Note: the PDK is modified. The flow below ran on IHP SG13G2 with a modified .lib file, in which the cells' delays, pin capacitances and power were randomly rescaled. The results are therefore not those of the original IHP SG13G2. The other PDK files (.lef, .gds, wire RC) are unchanged.

### src/rtl/clk_div_pkg.sv
// rtl/clk_div_pkg.sv - shared constants and helpers for the clock divider bank
//
// Purpose : board frequency, standard terminal counts and the channel-index
//           width helper used by clk_div_bank and clk_div_channel.
// Ports   : none (package).
package clk_div_pkg;

  // Board reference clock feeding clk_in.
  localparam int unsigned BOARD_HZ = 100_000_000;

  // Terminal counts M for common rates; clk_out = BOARD_HZ / (2*(M+1)).
  localparam int unsigned DIV_1MHZ = 49;
  localparam int unsigned DIV_1HZ  = 49_999_999;

  // Width of a channel index; never zero so a single-channel bank still
  // has a legal one-bit cfg_ch port.
  function automatic int ch_w(input int n);
    return (n <= 1) ? 1 : $clog2(n);
  endfunction

endpackage

### src/rtl/clk_div_channel.sv
// rtl/clk_div_channel.sv - one programmable divider channel
//
// Purpose : counts clk_in cycles up to a loadable terminal count, toggling a
//           square wave and pulsing a one-cycle tick on every terminal count.
// Ports   : clk_in   - board clock
//           reset    - asynchronous, active-high
//           en       - count enable; when low cnt and clk_out hold
//           restart  - zero cnt/clk_out/tick, keep terminal count
//           load     - write load_val into the terminal count and restart
//           load_val - new terminal count M
//           clk_out  - square wave, period 2*(M+1) cycles
//           tick     - one-cycle pulse every M+1 enabled cycles
module clk_div_channel
  import clk_div_pkg::*;
#(
  parameter int CNT_W       = 27,
  parameter int DEFAULT_MAX = 49
) (
  input  logic             clk_in,
  input  logic             reset,
  input  logic             en,
  input  logic             restart,
  input  logic             load,
  input  logic [CNT_W-1:0] load_val,
  output logic             clk_out,
  output logic             tick
);

  logic [CNT_W-1:0] cnt;
  logic [CNT_W-1:0] max_r;

  // cnt is zeroed whenever max_r changes, so cnt can never pass max_r and an
  // equality test is enough to find the terminal count.
  logic at_max;
  assign at_max = (cnt == max_r);

  always_ff @(posedge clk_in or posedge reset) begin
    if (reset) begin
      cnt     <= '0;
      max_r   <= CNT_W'(DEFAULT_MAX);
      clk_out <= 1'b0;
      tick    <= 1'b0;
    end else begin
      // The terminal-count write lands even when a restart comes with it.
      if (load) begin
        max_r <= load_val;
      end

      if (restart || load) begin
        cnt     <= '0;
        clk_out <= 1'b0;
        tick    <= 1'b0;
      end else if (en) begin
        if (at_max) begin
          cnt     <= '0;
          clk_out <= ~clk_out;
          tick    <= 1'b1;
        end else begin
          cnt  <= cnt + 1'b1;
          tick <= 1'b0;
        end
      end else begin
        tick <= 1'b0;
      end
    end
  end

endmodule

### src/rtl/clk_div_bank.sv
// rtl/clk_div_bank.sv - multi-channel runtime-programmable clock divider
//
// Purpose : NUM_CH independent dividers of clk_in with per-channel enables,
//           per-channel terminal-count writes and a common re-phase.
// Ports   : clk_in  - board clock (100 MHz)
//           reset   - asynchronous, active-high
//           en      - per-channel count enable
//           sync    - restart every channel on this edge
//           cfg_we  - terminal-count write strobe
//           cfg_ch  - channel index for the write (indices >= NUM_CH ignored)
//           cfg_max - new terminal count M
//           clk_out - per-channel square wave, period 2*(M+1) cycles
//           tick    - per-channel one-cycle pulse, period M+1 cycles
module clk_div_bank
  import clk_div_pkg::*;
#(
  parameter int NUM_CH      = 4,
  parameter int CNT_W       = 27,
  parameter int DEFAULT_MAX = 49
) (
  input  logic                      clk_in,
  input  logic                      reset,
  input  logic [NUM_CH-1:0]         en,
  input  logic                      sync,
  input  logic                      cfg_we,
  input  logic [ch_w(NUM_CH)-1:0]   cfg_ch,
  input  logic [CNT_W-1:0]          cfg_max,
  output logic [NUM_CH-1:0]         clk_out,
  output logic [NUM_CH-1:0]         tick
);

  localparam int CH_W = ch_w(NUM_CH);

  logic [NUM_CH-1:0] load;

  for (genvar i = 0; i < NUM_CH; i++) begin : g_ch
    // An out-of-range cfg_ch matches no channel, so the write is dropped.
    assign load[i] = cfg_we && (cfg_ch == CH_W'(i));

    clk_div_channel #(
      .CNT_W       (CNT_W),
      .DEFAULT_MAX (DEFAULT_MAX)
    ) u_ch (
      .clk_in   (clk_in),
      .reset    (reset),
      .en       (en[i]),
      .restart  (sync),
      .load     (load[i]),
      .load_val (cfg_max),
      .clk_out  (clk_out[i]),
      .tick     (tick[i])
    );
  end

endmodule
### config.mk
export PLATFORM = ihp-sg13g2
export DESIGN_NAME = clk_div_bank
export DESIGN_NICKNAME = d
export VERILOG_FILES = /design/src/rtl/clk_div_pkg.sv /design/src/rtl/clk_div_channel.sv /design/src/rtl/clk_div_bank.sv
export SDC_FILE = /design/constraint.sdc
export NUM_CORES = 1
export LEC_CHECK = 0
export BUFFER_PORTS_ARGS = -buffer_cell sg13g2_buf_2
export CAP_MARGIN = 0
export CORE_MARGIN = 24
export CORE_UTILIZATION = 45
export CTS_CLUSTER_SIZE = 7
export DETAILED_ROUTE_END_ITERATION = 12
export GPL_TIMING_DRIVEN = 0
export LIB_FILES = /design/modified/sg13g2_stdcell_typ_1p20V_25C.lib
export PLACE_DENSITY = 0.72
export SYNTH_ARGS = -nofsm -noshare
export SYNTH_HDL_FRONTEND = slang
export SYNTH_SLANG_ARGS = --single-unit
### constraint.sdc
create_clock -name clk_in -period 4.4 [get_ports clk_in]
set_clock_uncertainty 0.2 [all_clocks]
set_input_delay 0.22 -clock clk_in [delete_from_list [all_inputs] [get_ports clk_in]]
set_output_delay 0.22 -clock clk_in [all_outputs]
set_load 0.05 [all_outputs]
### ihp-sg13g2_excerpts/config.mk
# Some lines of ihp-sg13g2/config.mk
# A value set with ?= is a default, which the design's own settings replace.
export DONT_USE_CELLS += \
sg13g2_lgcp_1 \
sg13g2_sighold \
sg13g2_slgcp_1 \
sg13g2_dfrbp_2
export MIN_ROUTING_LAYER    ?= Metal2
export MAX_ROUTING_LAYER    ?= Metal5
### ihp-sg13g2_excerpts/tech.lef
# Some lines of ihp-sg13g2/lef/sg13g2_tech.lef
LAYER Metal2
  TYPE ROUTING ;
  DIRECTION VERTICAL ;
  PITCH 0.48 ;
  WIDTH 0.20 ;
END Metal2
LAYER Metal3
  TYPE ROUTING ;
  DIRECTION HORIZONTAL ;
  PITCH 0.42 ;
  WIDTH 0.20 ;
END Metal3
LAYER Metal4
  TYPE ROUTING ;
  DIRECTION VERTICAL ;
  PITCH 0.48 ;
  WIDTH 0.20 ;
END Metal4
LAYER Metal5
  TYPE ROUTING ;
  DIRECTION HORIZONTAL ;
  PITCH 0.42 ;
  WIDTH 0.20 ;
END Metal5
# Some lines of ihp-sg13g2/lef/sg13g2_stdcell.lef
SITE CoreSite
  CLASS CORE ;
  SIZE 0.48 BY 3.78 ;
END CoreSite
### ihp-sg13g2_excerpts/setRC.tcl
# Some lines of ihp-sg13g2/setRC.tcl
# kohm/um and pF/um, for estimates until the routed wires are extracted.
set_layer_rc -layer Metal2 -resistance 2.53519E-03 -capacitance 1.69121E-04
set_layer_rc -layer Metal3 -resistance 1.54329E-03 -capacitance 1.82832E-04
set_layer_rc -layer Metal4 -resistance 6.31424E-04 -capacitance 1.66454E-04
set_layer_rc -layer Metal5 -resistance 6.84051E-04 -capacitance 8.57431E-05
set_wire_rc -signal -resistance 2.07259E-03 -capacitance 1.73072E-04
set_wire_rc -clock -resistance 2.48603E-03 -capacitance 1.44812E-04
### ihp-sg13g2_excerpts/modified/cells.lib
/* modified .lib: these are not the original PDK's values */
/* An excerpt, not the whole library; the values are the modified ones that the flow read. It holds,
   for a selection of cell families, the type with the most total area after synthesis of the first
   run. It also covers part of the worst setup path after layout of the first run. Delay tables are
   given for some arcs of that path, cut to the rows and columns near its slews and loads. Of an
   arc's conditions, only those that set its delay on the path are kept. Further tables are
   examples, with their first few index points only. Everything else is left out. */
/* /design/modified/sg13g2_stdcell_typ_1p20V_25C.lib (modified) */
library (sg13g2_stdcell_typ_1p20V_25C) {
  delay_model : table_lookup;
  capacitive_load_unit (1,pf);
  leakage_power_unit : "1pW";
  time_unit : "1ns";
  voltage_unit : "1V";
  input_threshold_pct_fall : 50;
  input_threshold_pct_rise : 50;
  nom_voltage : 1.2;
  output_threshold_pct_fall : 50;
  output_threshold_pct_rise : 50;
  slew_lower_threshold_pct_fall : 20;
  slew_lower_threshold_pct_rise : 20;
  slew_upper_threshold_pct_fall : 80;
  slew_upper_threshold_pct_rise : 80;
  power_lut_template (POWER_7x7ds1) {
    variable_1 : input_transition_time;
    variable_2 : total_output_net_capacitance;
  }
  lu_table_template (TIMING_DELAY_7x7ds1) {
    variable_1 : input_net_transition;
    variable_2 : total_output_net_capacitance;
  }
  power_lut_template (passive_POWER_7x1ds1) {
    variable_1 : input_transition_time;
  }
  cell (sg13g2_a21oi_1) {
    area : 9.072;
    cell_leakage_power : 241.546;
    pin (Y) {
      direction : "output";
      function : "!((A1*A2)+B1)";
      max_capacitance : 0.3;
      timing () {
        related_pin : "A1";
        timing_sense : negative_unate;
        timing_type : combinational;
        cell_rise (TIMING_DELAY_7x7ds1) {
          index_1 ("0.0186, 0.0966, 0.174");
          index_2 ("0.001, 0.0234");
          values ( \
            "0.0422192, 0.160833", \
            "0.065383, 0.190046", \
            "0.0780629, 0.214607" \
          );
        }
      }
    }
    pin (A1) {
      direction : "input";
      capacitance : 0.00325503;
    }
    pin (A2) {
      direction : "input";
      capacitance : 0.00329345;
    }
    pin (B1) {
      direction : "input";
      capacitance : 0.00310855;
    }
  }
  cell (sg13g2_and2_1) {
    area : 9.072;
    cell_leakage_power : 224.304;
    pin (X) {
      direction : "output";
      function : "(A*B)";
      max_capacitance : 0.3;
    }
    pin (A) {
      direction : "input";
      capacitance : 0.00185607;
    }
    pin (B) {
      direction : "input";
      capacitance : 0.00185137;
    }
  }
  cell (sg13g2_and4_1) {
    area : 14.5152;
    pin (X) {
      direction : "output";
      function : "(A*B*C*D)";
      max_capacitance : 0.3;
      timing () {
        related_pin : "D";
        timing_sense : positive_unate;
        timing_type : combinational;
        cell_rise (TIMING_DELAY_7x7ds1) {
          index_1 ("0.0186, 0.0966");
          index_2 ("0.001, 0.0234");
          values ( \
            "0.0865948, 0.137959", \
            "0.103924, 0.155526" \
          );
        }
      }
    }
    pin (A) {
      direction : "input";
      capacitance : 0.00172993;
    }
    pin (B) {
      direction : "input";
      capacitance : 0.00182193;
    }
    pin (C) {
      direction : "input";
      capacitance : 0.00181857;
    }
    pin (D) {
      direction : "input";
      capacitance : 0.00182438;
    }
  }
  cell (sg13g2_buf_1) {
    area : 7.2576;
    cell_leakage_power : 159.96;
    pin (X) {
      direction : "output";
      function : "A";
      max_capacitance : 0.3;
      timing () {
        related_pin : "A";
        timing_sense : positive_unate;
        timing_type : combinational;
        cell_rise (TIMING_DELAY_7x7ds1) {
          index_1 ("0.0186, 0.0966, 0.174");
          index_2 ("0.001, 0.0234, 0.039, 0.0648");
          values ( \
            "0.0263415, 0.061117, 0.0842122, 0.122334", \
            "0.0439764, 0.0790908, 0.102224, 0.140286", \
            "0.0550076, 0.0905129, 0.113602, 0.151728" \
          );
        }
      }
    }
    pin (A) {
      direction : "input";
      capacitance : 0.00248973;
    }
  }
  cell (sg13g2_dfrbpq_1) {
    area : 48.9888;
    cell_leakage_power : 821.931;
    pin (Q) {
      direction : "output";
      function : "IQ";
      max_capacitance : 0.3;
      timing () {
        related_pin : "CLK";
        timing_sense : non_unate;
        timing_type : rising_edge;
        cell_rise (TIMING_DELAY_7x7ds1) {
          index_1 ("0.0186, 0.0966, 0.174");
          index_2 ("0.0234, 0.039, 0.0648");
          values ( \
            "0.152874, 0.182762, 0.232352", \
            "0.179194, 0.209162, 0.258506", \
            "0.196822, 0.226783, 0.276119" \
          );
        }
      }
    }
    pin (CLK) {
      direction : "input";
      capacitance : 0.00218805;
      internal_power () {
        rise_power (passive_POWER_7x1ds1) {
          index_1 ("0.0186, 0.0966");
          values ( \
            "0.0146922, 0.0141785" \
          );
        }
      }
    }
    pin (D) {
      direction : "input";
      capacitance : 0.0011215;
    }
    pin (RESET_B) {
      direction : "input";
      capacitance : 0.00401846;
    }
    ff (IQ,IQN) {
      clear : "RESET_B'";
      clocked_on : "CLK";
      next_state : "D";
    }
  }
  cell (sg13g2_inv_1) {
    area : 5.4432;
    cell_leakage_power : 164.438;
    pin (Y) {
      direction : "output";
      function : "!(A)";
      max_capacitance : 0.3;
      timing () {
        related_pin : "A";
        timing_sense : negative_unate;
        timing_type : combinational;
        cell_rise (TIMING_DELAY_7x7ds1) {
          index_1 ("0.0186, 0.0966, 0.174");
          index_2 ("0.001, 0.0234, 0.039");
          values ( \
            "0.0162461, 0.0670686, 0.101228", \
            "0.0314684, 0.100629, 0.13615", \
            "0.0390728, 0.127214, 0.166877" \
          );
        }
      }
    }
    pin (A) {
      direction : "input";
      capacitance : 0.00306817;
    }
  }
  cell (sg13g2_mux2_1) {
    area : 18.144;
    cell_leakage_power : 359.655;
    pin (X) {
      direction : "output";
      function : "(!S*A0)+(S*A1)";
      max_capacitance : 0.3;
      timing () {
        related_pin : "A0";
        timing_sense : positive_unate;
        timing_type : combinational;
        cell_rise (TIMING_DELAY_7x7ds1) {
          index_1 ("0.0186, 0.0966");
          index_2 ("0.001, 0.0234, 0.039");
          values ( \
            "0.0489904, 0.092782, 0.120308", \
            "0.0710123, 0.11501, 0.142596" \
          );
        }
      }
      internal_power () {
        related_pin : "S";
        rise_power (POWER_7x7ds1) {
          index_1 ("0.0186, 0.0966");
          index_2 ("0.001, 0.0234, 0.039");
          values ( \
            "0.0173366, 0.0180636, 0.0181161", \
            "0.0171622, 0.0178523, 0.0179638" \
          );
        }
      }
    }
    pin (A0) {
      direction : "input";
      capacitance : 0.00239127;
    }
    pin (A1) {
      direction : "input";
      capacitance : 0.00248076;
    }
    pin (S) {
      direction : "input";
      capacitance : 0.00434327;
    }
  }
  cell (sg13g2_nand2_1) {
    area : 7.2576;
    cell_leakage_power : 164.116;
    pin (Y) {
      direction : "output";
      function : "!(A*B)";
      max_capacitance : 0.3;
    }
    pin (A) {
      direction : "input";
      capacitance : 0.00274163;
    }
    pin (B) {
      direction : "input";
      capacitance : 0.00282921;
    }
  }
  cell (sg13g2_nand4_1) {
    area : 10.8864;
    pin (Y) {
      direction : "output";
      function : "!(A*B*C*D)";
      max_capacitance : 0.3;
      timing () {
        related_pin : "D";
        timing_sense : negative_unate;
        timing_type : combinational;
        cell_fall (TIMING_DELAY_7x7ds1) {
          index_1 ("0.0186, 0.0966, 0.174");
          index_2 ("0.001, 0.0234");
          values ( \
            "0.0522625, 0.164361", \
            "0.0685402, 0.182691", \
            "0.079695, 0.197465" \
          );
        }
      }
    }
    pin (A) {
      direction : "input";
      capacitance : 0.00272748;
    }
    pin (B) {
      direction : "input";
      capacitance : 0.00285982;
    }
    pin (C) {
      direction : "input";
      capacitance : 0.00287762;
    }
    pin (D) {
      direction : "input";
      capacitance : 0.00284937;
    }
  }
  cell (sg13g2_nor2_1) {
    area : 7.2576;
    cell_leakage_power : 123.556;
    pin (Y) {
      direction : "output";
      function : "!(A+B)";
      max_capacitance : 0.3;
      timing () {
        related_pin : "B";
        timing_sense : negative_unate;
        timing_type : combinational;
        cell_rise (TIMING_DELAY_7x7ds1) {
          index_1 ("0.0186, 0.0966, 0.174");
          index_2 ("0.001, 0.0234");
          values ( \
            "0.0244562, 0.11584", \
            "0.0402396, 0.1402", \
            "0.0487652, 0.16315" \
          );
        }
      }
    }
    pin (A) {
      direction : "input";
      capacitance : 0.00234132;
    }
    pin (B) {
      direction : "input";
      capacitance : 0.00224768;
    }
  }
  cell (sg13g2_o21ai_1) {
    area : 9.072;
    cell_leakage_power : 176.03;
    pin (Y) {
      direction : "output";
      function : "!((A1+A2)*B1)";
      max_capacitance : 0.3;
      timing () {
        related_pin : "A1";
        timing_sense : negative_unate;
        timing_type : combinational;
        cell_rise (TIMING_DELAY_7x7ds1) {
          index_1 ("0.0186, 0.0966");
          index_2 ("0.001, 0.0234, 0.039");
          values ( \
            "0.0340892, 0.11405, 0.168802", \
            "0.0486276, 0.130576, 0.185473" \
          );
        }
      }
    }
    pin (A1) {
      direction : "input";
      capacitance : 0.00364127;
    }
    pin (A2) {
      direction : "input";
      capacitance : 0.00360785;
    }
    pin (B1) {
      direction : "input";
      capacitance : 0.0034664;
    }
  }
  cell (sg13g2_or3_1) {
    area : 12.7008;
    cell_leakage_power : 265.792;
    pin (X) {
      direction : "output";
      function : "(A+B+C)";
      max_capacitance : 0.3;
      timing () {
        related_pin : "A";
        timing_sense : positive_unate;
        timing_type : combinational;
        cell_rise (TIMING_DELAY_7x7ds1) {
          index_1 ("0.0186, 0.0966");
          index_2 ("0.001, 0.0234");
          values ( \
            "0.0555185, 0.113689", \
            "0.0906801, 0.14919" \
          );
        }
      }
    }
    pin (A) {
      direction : "input";
      capacitance : 0.00238669;
    }
    pin (B) {
      direction : "input";
      capacitance : 0.00232542;
    }
    pin (C) {
      direction : "input";
      capacitance : 0.00221083;
    }
  }
  cell (sg13g2_xnor2_1) {
    area : 14.5152;
    cell_leakage_power : 370.057;
    pin (Y) {
      direction : "output";
      function : "!(A^B)";
      max_capacitance : 0.3;
      internal_power () {
        related_pin : "B";
        rise_power (POWER_7x7ds1) {
          index_1 ("0.0186, 0.0966, 0.174");
          index_2 ("0.001, 0.0234, 0.039");
          values ( \
            "0.00922741, 0.00918906, 0.00897971", \
            "0.00883627, 0.00901914, 0.0089747", \
            "0.00884274, 0.00903531, 0.00897152" \
          );
        }
      }
    }
    pin (A) {
      direction : "input";
      capacitance : 0.00460987;
    }
    pin (B) {
      direction : "input";
      capacitance : 0.00417241;
    }
  }
  cell (sg13g2_xor2_1) {
    area : 14.5152;
    pin (X) {
      direction : "output";
      function : "(A^B)";
      max_capacitance : 0.3;
      timing () {
        related_pin : "B";
        timing_sense : positive_unate;
        timing_type : combinational;
        when : "!A";
        cell_fall (TIMING_DELAY_7x7ds1) {
          index_1 ("0.0186, 0.0966, 0.174");
          index_2 ("0.001, 0.0234");
          values ( \
            "0.0558655, 0.0978944", \
            "0.0774028, 0.120428", \
            "0.0920688, 0.136177" \
          );
        }
      }
    }
    pin (A) {
      direction : "input";
      capacitance : 0.00471112;
    }
    pin (B) {
      direction : "input";
      capacitance : 0.0042112;
    }
  }
}
Results with the modified .lib:
# ---- Use of the excerpt's cells after synthesis of the first run
# lib_cell n area_um2
set synth_cells_by_type {}
lappend synth_cells_by_type {dfrbpq_1 224 10973.5}
lappend synth_cells_by_type {mux2_1 97 1760.0}
lappend synth_cells_by_type {xnor2_1 106 1538.6}
lappend synth_cells_by_type {xor2_1 96 1393.5}
lappend synth_cells_by_type {nor2_1 117 849.1}
lappend synth_cells_by_type {nand2_1 65 471.7}
lappend synth_cells_by_type {nand4_1 43 468.1}
lappend synth_cells_by_type {buf_1 43 312.1}
lappend synth_cells_by_type {o21ai_1 26 235.9}
lappend synth_cells_by_type {a21oi_1 17 154.2}
lappend synth_cells_by_type {and2_1 17 154.2}
lappend synth_cells_by_type {inv_1 26 141.5}
lappend synth_cells_by_type {and4_1 7 101.6}
lappend synth_cells_by_type {or3_1 2 25.4}
lappend synth_cells_by_type {{types not in the excerpt (16)} 133 1397.0}
lappend synth_cells_by_type {total 1019 19976.5}

# ---- Slew, load and delay along the final worst setup path of the first run
# Loads are pin plus wire capacitance. Wire resistance can move a delay away from a plain table lookup.
dict set report layout_launch {
  path_kind {register to register}
  launch_clock_arrival_ns 0.1445
}
# lib_cell pins edges wire_delay_in_ns input_slew_ns fanout load_pF cell_delay_ns t_out_ns
set layout_arcs {}
lappend layout_arcs {dfrbpq_1 {CLK -> Q} {rise -> rise} 0.0000 0.0114 4 0.0299 0.1624 0.3069}
lappend layout_arcs {and4_1 {D -> X} {rise -> rise} 0.0004 0.0875 1 0.0028 0.1060 0.4134}
lappend layout_arcs {buf_1 {A -> X} {rise -> rise} 0.0000 0.0237 3 0.0126 0.0454 0.4588}
lappend layout_arcs {nand4_1 {D -> Y} {rise -> fall} 0.0001 0.0314 1 0.0039 0.0696 0.5285}
lappend layout_arcs {nor4_1 {B -> Y} {fall -> rise} 0.0000 0.0569 2 0.0133 0.1865 0.7151}
lappend layout_arcs {buf_2 {A -> X} {rise -> rise} 0.0003 0.1874 3 0.0125 0.0737 0.7890}
lappend layout_arcs {buf_1 {A -> X} {rise -> rise} 0.0000 0.0225 8 0.0370 0.0819 0.8710}
lappend layout_arcs {nand4_1 {D -> Y} {rise -> fall} 0.0001 0.0826 1 0.0143 0.1329 1.0040}
lappend layout_arcs {xor2_1 {B -> X} {fall -> fall} 0.0003 0.1174 1 0.0030 0.0852 1.0896}
lappend layout_arcs {nor2_1 {B -> Y} {fall -> rise} 0.0000 0.0384 1 0.0028 0.0358 1.1254}
dict set report layout_path_end {
  arrival_ns 1.1254
  required_time_ns 4.2629
  path_slack_ns 3.1374
}

Results with the modified .lib:
==> impl_summary.md, run 1 <==
Synth
Each instance of the synthesized netlist takes up on average between 15 and 20 um2. The share of synthesized area in the top cell type comes to 0.549. Sorting the synthesized cells by how often they occur yields 224 x dfrbpq_1, 117 x nor2_1, 106 x xnor2_1. The synthesized net count is between 1000 and 1500. By area the synthesized netlist is led by dfrbpq_1 55%, mux2_1 8.8%, xnor2_1 7.7%. The number of warning messages in the yosys log is 1.

The flop and latch count out of synthesis is ~220. After synthesis the cells add up to ~0.020 mm2. The main combinational cell family by area after synthesis is simple AND/OR/NAND/NOR gates.

The compound-cell area share of the yosys netlist was 0.0225. The cell with the most instances after synthesis is dfrbpq_1. The netlist uses 30 different library cells. The portion of synthesized area spent on multiplexers is 0.0881. The share of the Yosys chip area taken by registers is 0.549. Of the total synthesized cell area, the portion taken by XOR and XNOR cells is 0.147.

Of the total synthesized cell area, the portion taken by AND, OR, NAND and NOR gates is 0.164. The synthesized design spends more area on one cell type than any other, namely dfrbpq_1. The instance count of the mapped netlist is around 1000. In the synthesized netlist the dominant register cell turns out to be dfrbpq_1.

Power
The fraction of power spent switching nets is 0.117. The internal portion of total power is approximately 6 mW. The worst-case IR drop observed on VDD is 3.55 mV. Summed over all cells, the static leakage comes to between 3000 and 4000 nW.

The portion of total power attributed to combinational logic is 0.066. The part of the power in the clock network is 0.345. The part of the total power dissipated in sequential elements is 0.589. In this run the power density over the cells is roughly 300 mW/mm2. The net switching power of the design is a little over 800 uW. The design draws roughly 6.9 mW.

Worst setup path
The largest individual stage delay along the critical path comes from the cell nor4_1. The register-to-register path setup slack is around 3.1 ns. The signal on the critical path passes through and4_1, buf_1, nand4_1, nor4_1, buf_2, buf_1, nand4_1, xor2_1, nor2_1.

The worst stage delay on the critical path is approximately 0.19 ns. The critical path is of the flip-flop to flip-flop type. The reg-to-reg critical path startpoint is g_ch[3].u_ch.cnt[11]. STA classifies the critical path endpoint as a flip-flop.

The critical register-to-register path endpoint is g_ch[3].u_ch.cnt[26]. The signal arrival time at the worst endpoint is approximately 1.1 ns. Measured in cells, the most critical reg-to-reg path has a length of 9. The largest fanout on the critical path is 8. The sort of element at the start of the critical path is a flip-flop. The critical path depth is 9.

The dominant delay contributor by cell family on the critical path is simple AND/OR/NAND/NOR gates. The data required time at the worst endpoint is ~4.3 ns. The critical path contains buffers and inverters numbering 3 combined.

Timing
The final-report hold violation count is 0. In the finished design, the share of the clock period the worst path needs comes to 0.287. The slew of the pin with the lowest slew margin is roughly 0.19 ns. The setup TNS after final layout is 0 ns. Setup violations remaining at the end of the flow were counted as 0.

The fmax is 792 MHz. Across all hold checks on the routed design, the worst slack comes to ~0.0043 ns. The worst pin sits at a relative slew slack of 0.925. The count of final max-slew check failures is 0. The smallest clock period supported by the final layout is computed as between 1 and 1.5 ns. Setup repair after global routing left no endpoint under its margin. The max-fanout violation count is 0. The least setup slack across all paths after layout is about 3.1 ns.

CTS
The cell at the root of the clock tree is buf_8. For the worst-skew pair, the clock arrives at the later sink with an insertion delay of 0.15 ns. The hold buffer count at CTS is 20. After clock tree synthesis, the clock-pin slew on the worst setup and hold paths is around 0.010 ns. The clock sink count is between 200 and 250. TritonCTS built the clock tree. The number of clock buffers inserted by TritonCTS is slightly above 40. The CTS H-tree depth is 3.

The number of setup buffers added after CTS is 0. Gates resized during post-CTS repair numbered 0. Counting along the longest clock path gives a buffer depth of 3.

Layout
0 antenna diodes ended up in the layout. The final cell count without fillers is around 1200. The number of fill cells is between 2000 and 2500. The final non-filler cell area is approximately 0.023 mm2. In the final layout, the share of cells above drive strength 1 is 0.0901.

The number of nets in the layout is 1226. For this run, the share of the core covered by cells in the final layout is 0.522. The area overhead of the layout relative to synthesis is 14.3%.

Hold path
The path with the worst hold slack has its endpoint at g_ch[1].u_ch.max_r[10]. In this run the most critical hold path is launched from g_ch[1].u_ch.max_r[10]. The min-delay analysis places its worst path in the category flip-flop to flip-flop.

Along the worst hold path, the cell count comes to 1.

Placed design
The congestion estimate from routability-driven global placement came to about 0.47. The number of I/O port buffers is 44. Summing all placed instances gives a cell area of between 0.02 and 0.025 mm2.

The worst setup slack after placement is about 3.0 ns. After detailed placement, the design holds a cell count of around 1100. Once detailed placement completed, the half-perimeter wirelength came to approximately 28000 um.

Global route
For this run the aggregate overflow at the end of global routing stands at 0. The first global-routing pass estimated approximately 56000 um of wire. The pin count of the biggest net entering global routing is 9. For this run, the total global-route usage over all layers was measured as 0.0738.

The initial antenna violation count is 0. The number of global-route vias before repair was around 7800.

Die
The core area is 0.0437 mm2. The initial utilization of the core area, before any placement, comes to 0.457. The die covers 0.0669 mm2. Measured along the x axis, the die boundary spans between 200 and 300 um.

The well tap count is 0. The die is approximately 260 um tall. The I/O pin count is 45. The number of placement rows is between 50 and 60.

Status
The run finished with clean final reports.

Route
The detailed-router iteration count before antenna repair is 4. The remaining routing DRC violations is 0. The via count is ~7600. The routed length per instance is between 30 and 40 um. The final routed wirelength across all metal layers is 36700 um. Summed over all nets, wire length on Metal4 after detailed routing comes to 514 um. The Metal3 routed wirelength is about 17000 um. The number of routed nets with antenna violations is 0. After detailed routing, the wire length on Metal2 is ~20000 um. Using the TritonRoute via totals, the vias-per-cell ratio works out to 6.39. In this run, the number of DRC markers left after iteration 0 of detailed routing was between 400 and 500.

Job
The tool flagged a number of max-cap violations equal to 0.
==> worst max-delay path by stage <==
| stage | startpoint | to | slack [ns] |
|---|---|---|---|
| after floorplan | reset | g_ch[0].u_ch.clk_out | 1.58 |
| after global placement | reset | g_ch[1].u_ch.cnt[14] | 0.46 |
| after detailed placement | cfg_ch[0] | g_ch[3].u_ch.cnt[26] | 3.03 |
| after CTS | g_ch[3].u_ch.cnt[11] | g_ch[3].u_ch.cnt[26] | 3.12 |
| after global routing | g_ch[3].u_ch.cnt[11] | g_ch[3].u_ch.cnt[26] | 3.04 |
| final | g_ch[3].u_ch.cnt[11] | g_ch[3].u_ch.cnt[26] | 3.14 |
==> state kept, by name, indices dropped and copies added, names as in the netlist <==
signal	cells
g_ch.u_ch.cnt	108
g_ch.u_ch.max_r	108
g_ch.u_ch.clk_out	4
g_ch.u_ch.tick	4
==> per-layer routing <==
layer   GRT usage  up-vias  part of all wire
Metal4   0.000196        0             0.014
Metal3      0.121       82              0.45
Metal2      0.179     3539              0.53
Metal5          0        -                 0
Metal1          -     3962                 -
==> cells in the final DEF (no fill, tap or decap) <==
cell / instances
nor2_1: 117
buf_1: 105
dlygate4sd3_1: 21
a22oi_1: 2
nor2_2: 2
buf_2: 55
o21ai_1: 26
nor4_2: 5
nand2_1: 65
nor2b_1: 4
nor3_2: 2
nand4_1: 43
nand3b_1: 6
nand2b_1: 5
mux2_1: 97
dfrbpq_1: 224
a21oi_1: 17
nand3_1: 40
and3_1: 8
and4_1: 7
xnor2_1: 106
or4_1: 1
buf_4: 2
nor4_1: 15
and2_1: 17
or2_1: 2
inv_1: 26
nor3_1: 25
xor2_1: 96
buf_16: 32
or3_1: 2
a21o_1: 3
buf_8: 9
==> cells by family (layout without fill, tap and decap cells) <==
logic type / Yosys count / count (layout)
AOI/OAI and AO/OA: 48 / 48
muxes: 97 / 97
and+or+nand+nor: 366 / 366
xor gates and xnor gates: 202 / 202
buffers and inverters: 82 / 250
DFF: 224 / 224
==> power groups by stage <==
stage          Sequential [mW]  Combinational, mW  Clock, mW
2_1_floorplan             4.06              0.322          0
3_3_place_gp              4.11              0.391          0
3_5_place_dp              4.07              0.417          0
4_1_cts                   4.06              0.457       2.38
5_1_grt                   4.07              0.488       2.46
6_report                  4.06              0.458       2.37
==> area by class of cell <==
class	count	area, um2	area share
Sequential cell	224	11000	0.481
Multi-Input combinational cell	713	8420	0.369
Clock buffer	41	1660	0.0729
Timing Repair Buffer	127	1190	0.0522
Buffer	56	441	0.0193
Inverter	26	142	0.00620
==> worst register-to-register path, stage by stage (launching register included) <==
cell and delay, ns:
dfrbpq_1 0.16, and4_1 0.11, buf_1 0.05, nand4_1 0.07, nor4_1 0.19, buf_2 0.07, buf_1 0.08, nand4_1 0.13
xor2_1 0.09, nor2_1 0.04
(Power assumes the default switching activity.)
==> run 2: changes to the inputs <==
Clock period 4.4 ns to 1.21 ns, I/O delays scaled along.
Results with the modified .lib:
==> impl_summary.md, run 2 (synthesis gave the netlist of run 1 again) <==
Global route
The initial antenna violation count is 0 (unchanged). The number of global-route vias before repair came to 8102 (+3.6%). The overall global routing resource usage came to 0.0757 (+0.00192). The total global routing overflow is 0 (unchanged). The pin count of the biggest net entering global routing is 9 (unchanged). The first-pass GRT wire length is 57800 um (+2.3%).

Power
The final total power is 25.2 mW (+270%). The worst ir drop on vdd is 13.8 mV (+290%). The leakage component of the power is 3050 nW (-2.6%). The power per unit of standard cell area is 1070 mW/mm2 (+250%).

Route
The wire length the detailed router placed on Metal2 came to 20100 um (+2.8%). The remaining routing DRC violations is 0 (unchanged). The number of DRC markers after the initial detailed-route iteration is 416 (-15%). The final routed wirelength across all metal layers is 37700 um (+2.5%). The Metal4 wire length is 971 um (+89%).

The Metal3 routed wirelength was 16500 um (-0.53%). The mean number of vias per cell is 6.23 (-2.5%). The detailed-router iteration count before antenna repair is 5 (+1).

The number of routed nets with antenna violations is 0 (unchanged). The via count came to 7662 (+1.0%). The routed length per instance is 30.6 um (-1.1%).

Job
The number of maximum-capacitance violations is 0 (unchanged).

Worst setup path
The worst register-to-register path ends at g_ch[3].u_ch.cnt[26]. The signal arrival time at the worst endpoint is 1.05 ns (-0.08 ns). The register-to-register path setup slack is 0.06 ns (-3.08 ns). The largest fanout on the critical path is 7 (-1).

The worst setup path is captured at a flip-flop. Tracing the worst setup path back leads to its startpoint at cfg_ch[1]. The worst reg2reg path depth was 10 (+1). The startpoint identified for the worst register-to-register timing path is g_ch[3].u_ch.cnt[10].

The data required time at the worst endpoint is 1.08 ns (-3.18 ns). The critical path is of the primary input to flip-flop type. The sort of element at the start of the critical path is a primary input.

Die
The vertical extent of the die was 259 um (unchanged). The chip width came to 259 um (unchanged). The initial core utilization was 0.457 (unchanged).

The core area is 0.0437 mm2 (unchanged). The well tap count is 0 (unchanged). The number of placement rows is 55 (unchanged). The I/O pin count came to 45 (unchanged). The die footprint is 0.0669 mm2 (unchanged).

CTS
The cell at the root of the clock tree is buf_8. The clock latency of the later-clocked register in the worst-skew pair is 0.15 ns (about the same). The CTS tree is built. The clock sink count is 224 (unchanged).

The number of clock buffers inserted by TritonCTS came to 41 (unchanged). The worst-case clock buffer depth is 3 (unchanged). The clock-pin slew on the worst setup and hold paths came to 0.01 ns (about the same). The CTS H-tree depth is 3 (unchanged).

Layout
In the final layout, the registers with the most flip-flops are g_ch.u_ch.cnt x108, g_ch.u_ch.max_r x108. The final cell count without fillers came to 1230 (+3.6%). The number of diodes added for antenna fixing came to 0 (unchanged).

Leaving out fill and tap cells, the most frequent cell in the layout is dfrbpq_1. The share of layout cells above drive strength 1 was 0.102 (+0.0123). Relative to the synthesized area, the layout overhead comes to 17.9%.

The number of nets in the layout is 1269 (+3.5%). In the layout the commonest cells are 220 x dfrbpq_1, 116 x nor2_1, 109 x buf_1.

Timing
In the finished design, the share of the clock period the worst path needs comes to 0.981. The worst slew slack as a fraction of its limit came to 0.909 (-0.0160). The worst path in the final design needs a cycle of ~1.2 ns, including I/O delays and setup. The setup TNS after final layout came to 0 ns (unchanged). The slew of the pin with the lowest slew margin is 0.228 ns (+0.0401 ns).

The final-report hold violation count is 1 (+1). Setup repair after global routing could not meet its margin everywhere. The final hold slack is -0.000989 ns (-0.00526 ns).

The max-fanout violation count is 0 (unchanged). The count of final max-slew check failures was 0 (unchanged). The final setup violation count came to 0 (unchanged). Static timing analysis puts the maximum clock frequency at 843 MHz.

Status
The checks that failed: negative hold slack. The run finished, with violations left.

Hold path
In this run the worst hold path is classified as flip-flop to flip-flop. The worst hold path endpoint is g_ch[2].u_ch.max_r[0]. In this run the most critical hold path is launched from g_ch[2].u_ch.max_r[0]. The depth of the worst hold-timing path is 2 (+1).

Placed design
The total instance count after detailed placement is 1125 (unchanged). The number of I/O port buffers was 44 (unchanged). The final HPWL from detailed placement is 28100 um (+0.90%). The final weighted congestion of routability-driven global placement is 0.465 (-1.5%).
==> run 2: per-layer routing <==
metal / vias up / global-route usage / part of all wire
Metal3: 128 / 0.120 / 0.44
Metal2: 3494 / 0.189 / 0.53
Metal1: 4040 / - / -
Metal4: 0 / 0.00170 / 0.026
Metal5: - / 0 / 0
==> run 2: worst max path at each step <==
| stage | to | slack (ns) | depth (start not counted) |
|---|---|---|---|
| detailed placement | g_ch[3].u_ch.cnt[26] | -0.07 | 9 |
| CTS | g_ch[2].u_ch.cnt[3] | 0.0007 | 9 |
| global route | g_ch[1].u_ch.cnt[4] | -0.02 | 9 |
| finish | g_ch[1].u_ch.cnt[26] | 0.02 | 11 |
| floorplan | g_ch[2].u_ch.cnt[26] | 0.17 | 7 |
| global placement | g_ch[3].u_ch.clk_out | -0.17 | 2 |
==> run 2: power by group <==
group	switching [mW]	internal (mW)	total (mW)
Clock	2.14	6.51	8.65
Combinational	0.547	1.24	1.78
Sequential	0.290	14.5	14.7
==> run 2: worst max-delay path: stages <==
cell           delay (ns)
dlygate4sd3_1        0.19
buf_2                0.04
nand3b_1             0.06
dlygate4sd3_1        0.21
buf_1                0.07
nand3_1              0.06
nand4_1              0.07
buf_2                0.06
nor4_1               0.11
xnor2_1              0.08
nor2_1               0.02
==> run 2: layout make-up <==
class	count	area, um2
sequential	224	11000
clock buffer	41	1660
timing repair buffer	170	1830
fill	2249	20200
inverter	26	147
buffer	56	441
multi-input combinational	713	8490
==> run 2: stage by stage <==
stage | setup WS [ns] | utilization | instance area, um2
global route | -0.0211 | 0.539 | 23500
floorplan | 0.170 | - | 20000
CTS | 0.000721 | 0.536 | 23400
detailed placement | -0.0737 | 0.477 | 20800
finish | 0.0231 | 0.539 | 23500
global placement | -0.167 | 0.466 | 20400
==> run 2: timing repair <==
action | 4_1_cts | 5_1_grt
pin swaps | 3 | 9
hold buffers | 55 | 0
endpoints found under the setup margin | 9 | 67
setup buffers | 1 | 8
endpoints found under the hold margin | 171 | 0
gates resized for setup | 2 | 15
==> run 3: changes to the inputs <==
Settings changed: PLACE_DENSITY 0.72 to 0.75.
Clock period 1.21 ns to 1 ns, I/O delays scaled along.
Results with the modified .lib:
==> impl_summary.md, run 3 (synthesis gave the netlist of run 1 again) <==
Layout
The utilization after layout came to 0.575 (+0.0366). The number of fill cells is 2137 (-5.0%). In the final layout, the registers with the most flip-flops are g_ch.u_ch.cnt x108, g_ch.u_ch.max_r x108.

The number of diodes added for antenna fixing is 0 (unchanged). The share of layout cells above drive strength 1 is 0.234 (+0.131). The final cell count without fillers is 1321 (+7.4%). The most common cell after layout, fill and taps aside is dfrbpq_1. The number of nets in the layout is 1360 (+7.2%).

The top cell types in the final layout, fill and taps aside, are 162 x dfrbpq_1, 157 x buf_1, 106 x xnor2_1. From synthesis to final layout, the design area changed by 25.9%. The multi-input gate area in the final layout came to 0.00889 mm2 (+4.7%).

The area occupied by registers is 0.0111 mm2 (+0.96%).

Worst setup path
The critical path class is flip-flop to flip-flop. The register-to-register path setup slack is -0.06 ns (-0.12 ns). The worst stage delay on the critical path is 0.12 ns (-0.09 ns). The signal on the critical path passes through buf_8, buf_2, xnor2_1, nor4_2, nand4_1, buf_1, nor3_2, nand2b_2, buf_2, buf_8, nor2_2. The reg-to-reg critical path startpoint is g_ch[2].u_ch.cnt[0]. The largest fanout on the critical path is 8 (+1). The slowest cell on the critical path is dfrbpq_1. The sort of element at the start of the critical path is a flip-flop. The type of element capturing the critical path is a flip-flop.

The signal arrival time at the worst endpoint is 0.92 ns (-0.13 ns). The data required time at the worst endpoint is 0.86 ns (-0.22 ns). The worst register-to-register path ends at g_ch[2].u_ch.cnt[3].

The worst reg2reg path depth came to 11 (+1).

Global route
The initial antenna violation count was 0 (unchanged). The global-route Metal3 utilization is 0.121 (+0.00129). The routing usage on Metal2 is 0.204 (+0.0150). The pin count of the biggest net entering global routing is 9 (unchanged). The overall global routing resource usage is 0.0796 (+0.00388). Metal2 is the most crowded layer.

The global routing usage on Metal4 is 0.00262 (+0.000916). The total global routing overflow is 0 (unchanged). The first-pass GRT wire length is 60600 um (+4.8%). The number of global-route vias before repair is 8318 (+2.7%).

Timing
The count of final max-slew check failures is 0 (unchanged). The max-fanout violation count is 0 (unchanged). The final-report hold violation count is 0 (-1). The final setup violation count is 36 (+36).

Counting I/O delays and the setup requirement, the final critical path takes roughly 1.1 ns. The final hold slack came to 0.00405 ns (+0.00504 ns). The fmax is roughly 950 MHz. The worst slew slack as a fraction of its limit was 0.913 (+0.00361). The final period utilization is 1.06. Setup repair after global routing could not meet its margin everywhere. The slew of the pin with the lowest slew margin came to 0.219 ns (-0.00905 ns). The least setup slack across all paths after layout is -0.0559 ns (-0.0790 ns).

Power
The internal portion of total power is 27.1 mW (+22%). The power per unit of standard cell area is 1220 mW/mm2 (+14%). The net switching power of the design came to 3.68 mW (+24%). The final total power is 30.7 mW (+22%).

The part of the power in the clock network was 0.340 (-0.004). The fraction of power spent switching nets is 0.120 (+0.00170). The leakage component of the power came to 2870 nW (-5.8%).

The part of the total power dissipated in sequential elements is 0.582 (-0.004). The worst ir drop on vdd is 16.7 mV (+21%). The portion of total power attributed to combinational logic came to 0.078 (+0.007).

CTS
The worst-case clock buffer depth is 3 (unchanged). The number of clock buffers inserted by TritonCTS is 41 (unchanged). The clock-pin slew on the worst setup and hold paths is 0.01 ns (about the same). The clock latency of the later-clocked register in the worst-skew pair is 0.15 ns (about the same). The cell at the root of the clock tree is buf_8.

The clock sink count is 224 (unchanged). The CTS H-tree depth is 3 (unchanged). The CTS tree is built.

Route
The detailed-router iteration count before antenna repair is 4 (-1). The number of DRC markers after the initial detailed-route iteration was 477 (+15%). The via count came to 8255 (+7.7%).

The remaining routing DRC violations is 0 (unchanged). The number of routed nets with antenna violations is 0 (unchanged). The routed length per instance was 30.9 um (+0.92%).

The wire length the detailed router placed on Metal2 is 22300 um (+11%). The Metal4 wire length is 1430 um (+47%). The mean number of vias per cell is 6.25 (+0.32%). The Metal3 routed wirelength is 17100 um (+3.1%). The final routed wirelength across all metal layers came to 40800 um (+8.4%).

Status
The flow ran to the end, but the final reports show violations. The checks that failed: negative setup slack.

Die
The chip width was 259 um (unchanged). The initial core utilization is 0.457 (unchanged). The number of placement rows is 55 (unchanged). The vertical extent of the die is 259 um (unchanged). The core area is 0.0437 mm2 (unchanged). The I/O pin count is 45 (unchanged). The die footprint is 0.0669 mm2 (unchanged). The well tap count is 0 (unchanged).

Hold path
In this run the most critical hold path is launched from g_ch[1].u_ch.max_r[16]. The depth of the worst hold-timing path was 1 (-1). The path with the worst hold slack has its endpoint at g_ch[1].u_ch.max_r[16]. The tightest min-delay check is of the flip-flop to flip-flop type.

Placed design
The total instance count after detailed placement is 1123 (-0.18%). The number of I/O port buffers is 44 (unchanged). The worst setup slack after placement came to -0.232 ns (-0.158 ns). The final weighted congestion of routability-driven global placement is 0.460 (-1.0%).

The final HPWL from detailed placement is 28400 um (+1.1%).

Job
The number of maximum-capacitance violations is 0 (unchanged).
run 3: per-layer routing:
layer | vias to the layer above | part of all wire
Metal3 | 194 | 0.42
Metal5 | - | 0
Metal1 | 4227 | -
Metal2 | 3834 | 0.55
Metal4 | 0 | 0.035
run 3: power groups by stage:
stage | clock [mW] | sequential [mW] | combinational [mW]
finish | 10.4 | 17.9 | 2.39
global route | 10.8 | 18.0 | 2.54
CTS | 10.5 | 17.9 | 2.27
detailed placement | 0 | 17.9 | 1.85
global placement | 0 | 17.9 | 1.73
floorplan | 0 | 17.8 | 1.42
run 3: worst max-delay path: cells and delay by family (launching register included):
kind	cells	cell delay, ns
simple gates	5	0.37
buf+inv	5	0.22
flops	1	0.12
xor+xnor	1	0.06
run 3: stage by stage:
step | TNS [ns] | area, um2
2_1_floorplan | 0 | 20000
3_3_place_gp | -73.12 | 20400
3_5_place_dp | -14.87 | 20800
4_1_cts | -0.352 | 24300
5_1_grt | -4.14 | 25100
6_report | -1.07 | 25100
run 3: worst max-delay path by stage:
stage	start	end	slack (ns)	cells after the start
detailed placement	g_ch[0].u_ch.cnt[18]	g_ch[0].u_ch.cnt[1]	-0.23	12
global route	g_ch[2].u_ch.max_r[4]	g_ch[2].u_ch.cnt[4]	-0.10	9
finish	g_ch[2].u_ch.cnt[0]	g_ch[2].u_ch.cnt[3]	-0.06	11
floorplan	g_ch[2].u_ch.cnt[5]	g_ch[2].u_ch.cnt[17]	0.00008	7
CTS	g_ch[2].u_ch.cnt[0]	g_ch[2].u_ch.cnt[26]	-0.05	9
global placement	reset	g_ch[3].u_ch.cnt[0]	-0.34	2
run 3: layout make-up:
cell class,instances,area share
buffer,48,0.0179
timing repair buffer,269,0.116
sequential,224,0.441
clock buffer,41,0.0662
inverter,26,0.00584
multi-input combinational,713,0.353
run 3: timing repair:
item | CTS | global route
resized for setup | 87 | 143
setup endpoints to repair | 106 | 107
cloned | 0 | 0
hold buffers | 60 | 0
pin swaps | 54 | 113
setup buffers | 63 | 60
endpoints found under the hold margin | 187 | 0
